### src/rtl/mem_port_arbiter_pkg.sv
// Shared types and constants for the unified memory port arbiter.
package mem_port_arbiter_pkg;

  typedef enum logic [1:0] {
    IDLE  = 2'd0,
    ISSUE = 2'd1,
    WAIT  = 2'd2,
    DONE  = 2'd3
  } state_t;

  // Requester IDs double as the addr_sel encoding.
  localparam logic REQ_IF = 1'b0;
  localparam logic REQ_DM = 1'b1;

  localparam int MAX_MEM_LAT = 7;

endpackage

### src/rtl/mem_port_arbiter_rr_pick2.sv
// Combinational round-robin picker for two requesters (bit 0 = IF, bit 1 = DM).
module rr_pick2
  import mem_port_arbiter_pkg::*;
(
  input  logic [1:0] req,
  input  logic       last,
  output logic       grant_id,
  output logic       any
);

  always_comb begin
    // NOTE: every always_comb output gets a default first; a missing branch would otherwise infer a latch.
    grant_id = REQ_IF;
    any      = |req;
    if (req == 2'b11) begin
      grant_id = ~last;
    end else if (req[REQ_DM]) begin
      grant_id = REQ_DM;
    end
  end

endmodule

### src/rtl/mem_port_arbiter.sv
// Shares one fixed-latency memory port between instruction fetch and data
// load/store, one access at a time, with round-robin arbitration.
module mem_port_arbiter
  import mem_port_arbiter_pkg::*;
#(
  parameter int DW      = 32,
  parameter int AW      = 32,
  parameter int MEM_LAT = 2
) (
  input  logic          clk,
  input  logic          rst,
  input  logic          if_req,
  input  logic [AW-1:0] if_addr,
  output logic          if_ack,
  output logic [DW-1:0] if_rdata,
  input  logic          dm_req,
  input  logic          dm_we,
  input  logic [AW-1:0] dm_addr,
  input  logic [DW-1:0] dm_wdata,
  output logic          dm_ack,
  output logic [DW-1:0] dm_rdata,
  output logic          mem_en,
  output logic          mem_we,
  output logic [AW-1:0] mem_addr,
  output logic [DW-1:0] mem_wdata,
  input  logic [DW-1:0] mem_rdata,
  output logic          addr_sel,
  output logic          busy
);

  localparam int CW = $clog2(MAX_MEM_LAT + 1);
  localparam logic [CW-1:0] LAT = CW'(MEM_LAT);

  state_t        state;
  logic [CW-1:0] cnt;
  logic          last_grant;
  logic          pick_id;
  logic          pick_any;

  rr_pick2 u_pick (
    .req      ({dm_req, if_req}),
    .last     (last_grant),
    .grant_id (pick_id),
    .any      (pick_any)
  );

  assign busy = (state != IDLE);

  // NOTE: sequential state uses non-blocking assignments so every register samples pre-edge values.
  always_ff @(posedge clk or posedge rst) begin
    if (rst) begin
      state      <= IDLE;
      cnt        <= '0;
      last_grant <= REQ_IF;
      addr_sel   <= REQ_IF;
      mem_en     <= 1'b0;
      mem_we     <= 1'b0;
      mem_addr   <= '0;
      mem_wdata  <= '0;
      if_ack     <= 1'b0;
      dm_ack     <= 1'b0;
      if_rdata   <= '0;
      dm_rdata   <= '0;
    end else begin
      mem_en <= 1'b0;
      if_ack <= 1'b0;
      dm_ack <= 1'b0;
      unique case (state)
        IDLE: begin
          if (pick_any) begin
            addr_sel   <= pick_id;
            last_grant <= pick_id;
            mem_en     <= 1'b1;
            if (pick_id == REQ_DM) begin
              mem_addr  <= dm_addr;
              mem_we    <= dm_we;
              mem_wdata <= dm_wdata;
            end else begin
              mem_addr  <= if_addr;
              mem_we    <= 1'b0;
              mem_wdata <= '0;
            end
            state <= ISSUE;
          end
        end
        ISSUE: begin
          cnt   <= CW'(1);
          state <= WAIT;
        end
        WAIT: begin
          // The granted side is remembered in addr_sel, so a dropped req cannot cancel the access.
          if (cnt == LAT) begin
            if (addr_sel == REQ_DM) begin
              dm_ack <= 1'b1;
              if (!mem_we) dm_rdata <= mem_rdata;
            end else begin
              if_ack   <= 1'b1;
              if_rdata <= mem_rdata;
            end
            state <= DONE;
          end else begin
            cnt <= cnt + CW'(1);
          end
        end
        DONE: state <= IDLE;
        default: state <= IDLE;
      endcase
    end
  end

endmodule

### config.mk
export PLATFORM = asap7
export DESIGN_NAME = mem_port_arbiter
export DESIGN_NICKNAME = d
export VERILOG_FILES = /design/src/rtl/mem_port_arbiter_pkg.sv /design/src/rtl/mem_port_arbiter_rr_pick2.sv /design/src/rtl/mem_port_arbiter.sv
export SDC_FILE = /design/constraint.sdc
export NUM_CORES = 1
export LEC_CHECK = 0
export BUFFER_PORTS_ARGS = -buffer_cell BUFx2_ASAP7_75t_R
export CORE_ASPECT_RATIO = 0.5
export CORE_UTILIZATION = 40
export CORNER = TC
export CTS_CLUSTER_DIAMETER = 15
export CTS_CLUSTER_SIZE = 16
export DETAILED_ROUTE_END_ITERATION = 6
export GPL_ROUTABILITY_DRIVEN = 0
export GPL_TIMING_DRIVEN = 0
export HOLD_SLACK_MARGIN = 10.0
export PLACE_DENSITY_LB_ADDON = 0.2
export SYNTH_ARGS = -nofsm -noshare
export SYNTH_HDL_FRONTEND = slang
export SYNTH_SLANG_ARGS = --single-unit
### constraint.sdc
# times in ps, capacitances in fF
create_clock -name clk -period 604 [get_ports clk]
set_input_delay 181.2 -clock clk [delete_from_list [all_inputs] [get_ports clk]]
set_output_delay 181.2 -clock clk [all_outputs]
set_load 1 [all_outputs]
==> metrics.cfg <==
[cts]
insertion_delay_ps = 80
cts_max_level = 4
postCtsResizedCells = 0
clock_path_buffers = 2
cts_buffers = 17
clkTransAtPathRegs_ps = 13
cts_root_buffer = BUFx8
cts_num_sinks = 138
ctsHoldBuffers = 0
cts_tree = done
cts_setup_buffers = 0

[finish]
antenna_cells = 0
multi_input_area_um2 = 28.9
synthToLayoutAreaGrowth_pct = 38.9
seq_area_um2 = 52.3
nFillCells = 1230
drive_gt1_frac = 0.456
fin_util = 0.565
nets = 1163

[timing]
slew_viol_final = 0
fmax_ghz = 2.26
slew_headroom = 0.642
finalHoldViolations = 0
fin_skew_ps = 7.73
rsz0062_at_grt = false
post-route-period-util = 0.731
setup_violations = 0
finalCriticalPeriod_ps = 442
tightest_slew_ps = 115

[global_routing]
grtUsageTotal = 0.0952
grt_pass1_vias = 7027
grtUsagem2 = 0.196
grt.overflow.total = 0
use_m3 = 0.175
grt_busiest_layer = M2
grt_max_degree = 59
use_m4 = 0.0463
grt_pass1_wl_um = 3570

[die]
rows = 39
die_y_um = 12.7
die-area_um2 = 296
start_util = 0.407
core_um2 = 225
die_w_um = 23.4
ios = 267

[worst_setup_path]
worstPathMaxFanout = 10
endpoint_kind = primary output
crit_required_ps = 423
worst_r2r_path_depth = 6
arrival_ps = 261
worstSetupPathType = flip-flop to primary output
start_kind = flip-flop

[power]
power_leakage_nw = 88.4
power-per-cell-area_mw_per_mm2 = 11800
peakVddDrop_v = 0.00460
power.total_w = 0.00149

[run]
timing.max_cap.violations = 0

[synthesis]
synth_seq_cells = 138
synth_area_leader_cell = DFFASRHQNx1
syn-cell-area_um2 = 91.3
ys_top_cells_by_area = DFFASRHQNx1 57%, OA21x2 7.4%, INVx1 6.8%, AO21x1 6.5%, OA22x2 5.1%
synth_top_area_frac = 0.573
syn_avg_cell_area_um2 = 0.151
seq_area_frac_synth = 0.573
yosys_warnings = 1
synthDistinctLibCells = 24
synthCells = 606

[detailed_routing]
dr.pass1.iters = 4
drc = 0
wire_per_inst_um = 2.04
route.final.wire_length_um = 2290
detail-route-antenna-nets = 0
viasPerCell = 6.43
drt_iter0_markers = 124
dr_total_vias = 7207

[place]
dpl.hpwl_um = 1750
portBuffers = 266

[run_status]
status = finished clean

[min_path]
min_delay_path_depth = 2
hold_class = flip-flop to flip-flop

## final timing paths
check / startpoint / to / slack, ps
max reg2reg: cnt[1] / dm_rdata[19] / 326
max in group asynchronous: rst / cnt[0] / 348
min in group asynchronous: rst / mem_addr[0] / 120
max: state[1] / busy / 162
min: mem_wdata[6] / mem_wdata[6] / 67
min reg2reg: mem_wdata[6] / mem_wdata[6] / 67
## layout make-up
type                       instances  share of cell area
inverter                         143              0.0496
sequential                       138               0.412
multi-input combinational        283               0.227
clock buffer                      20              0.0462
clock inverter                    12             0.00862
tap                               78              0.0179
timing repair buffer             268               0.160
buffer                            41              0.0306
tie                              138              0.0476
## placed cells by master, fill, tap and decap left out, drive strengths merged
cell type  netlist  layout
OR2              1       1
AND2            33      33
NAND2           35      35
AO32            35      35
TIEHI            1     138
AO21            68      68
AND4             1       1
NOR2             2       2
INV            143     155
OR5              1       1
OA21            66      66
BUF             41     329
AOI21            1       1
MAJ              1       1
OA22            32      32
AND3             2       2
OAI21            2       2
OR3              2       2
XOR2             1       1
DFFASRHQN      138     138
## flip-flops by register name, summed over array words and instances (netlist names), 2 cells and up
name       cells
cnt            3
mem_addr      32
mem_wdata     32
dm_rdata      32
state          2
if_rdata      32
## routing by layer
layer / vias up / wire [µm]
M1: 2670 / -
M2: 3797 / 803
M3: 507 / 1050
M4: 233 / 236
M5: 0 / 199
M6: 0 / 0
M7: - / 0
## power by group
| group | total, W | switching [W] | internal (W) |
|---|---|---|---|
| Sequential | 0.000503 | 0.0000543 | 0.000449 |
| Combinational | 0.000641 | 0.000293 | 0.000349 |
| Clock | 0.000348 | 0.000133 | 0.000214 |
| Total | 0.00149 | 0.000481 | 0.00101 |
## per-stage QoR
stage / setup slack (ps) / instances / setup TNS (ps) / hold slack [ps] / cell area [µm²]
2_1_floorplan: 50.0 / 743 / 0 / 68.4 / 97.3
3_3_place_gp: -72.9 / 1087 / -9333 / 67.6 / 119
3_5_place_dp: 225 / 1089 / 0 / 67.9 / 120
4_1_cts: 155 / 1121 / 0 / 67.7 / 127
5_1_grt: 148 / 1121 / 0 / 69.7 / 127
6_report: 162 / 1121 / 0 / 67.3 / 127
## critical path: stages, from the launching register on
cell	delay [ps]
DFFASRHQNx1	60
BUFx6f	26
AND2x2	32
BUFx2	34
INVx1	12
BUFx2	20
## synth_stat cells
cell	n
AND3x1	2
DFFASRHQNx1	138
OR5x1	1
TIEHIx1	1
AO32x1	35
BUFx6f	2
XOR2x2	1
NOR2x1	2
OA21x2	66
OR2x2	1
MAJx2	1
INVx1	143
OA22x2	32
OR3x1	2
BUFx4f	3
AO21x1	68
NAND2x1	35
AND4x1	1
OAI21x1	2
BUFx12f	3
AOI21x1	1
BUFx2	30
BUFx3	3
AND2x2	33
## cells by family (layout without fill, tap and decap cells)
group	count (synthesis)	after routing	synth area share
xor gates and xnor gates	1	1	0.00176
other	1	138	0.000479
DFF	138	138	0.573
AOI/OAI and AO/OA	204	204	0.238
adders and majority gates	1	1	0.00144
and+or+nand+nor	77	77	0.0742
buffers and inverters	184	484	0.111
Power figures use the tool's default switching activity.
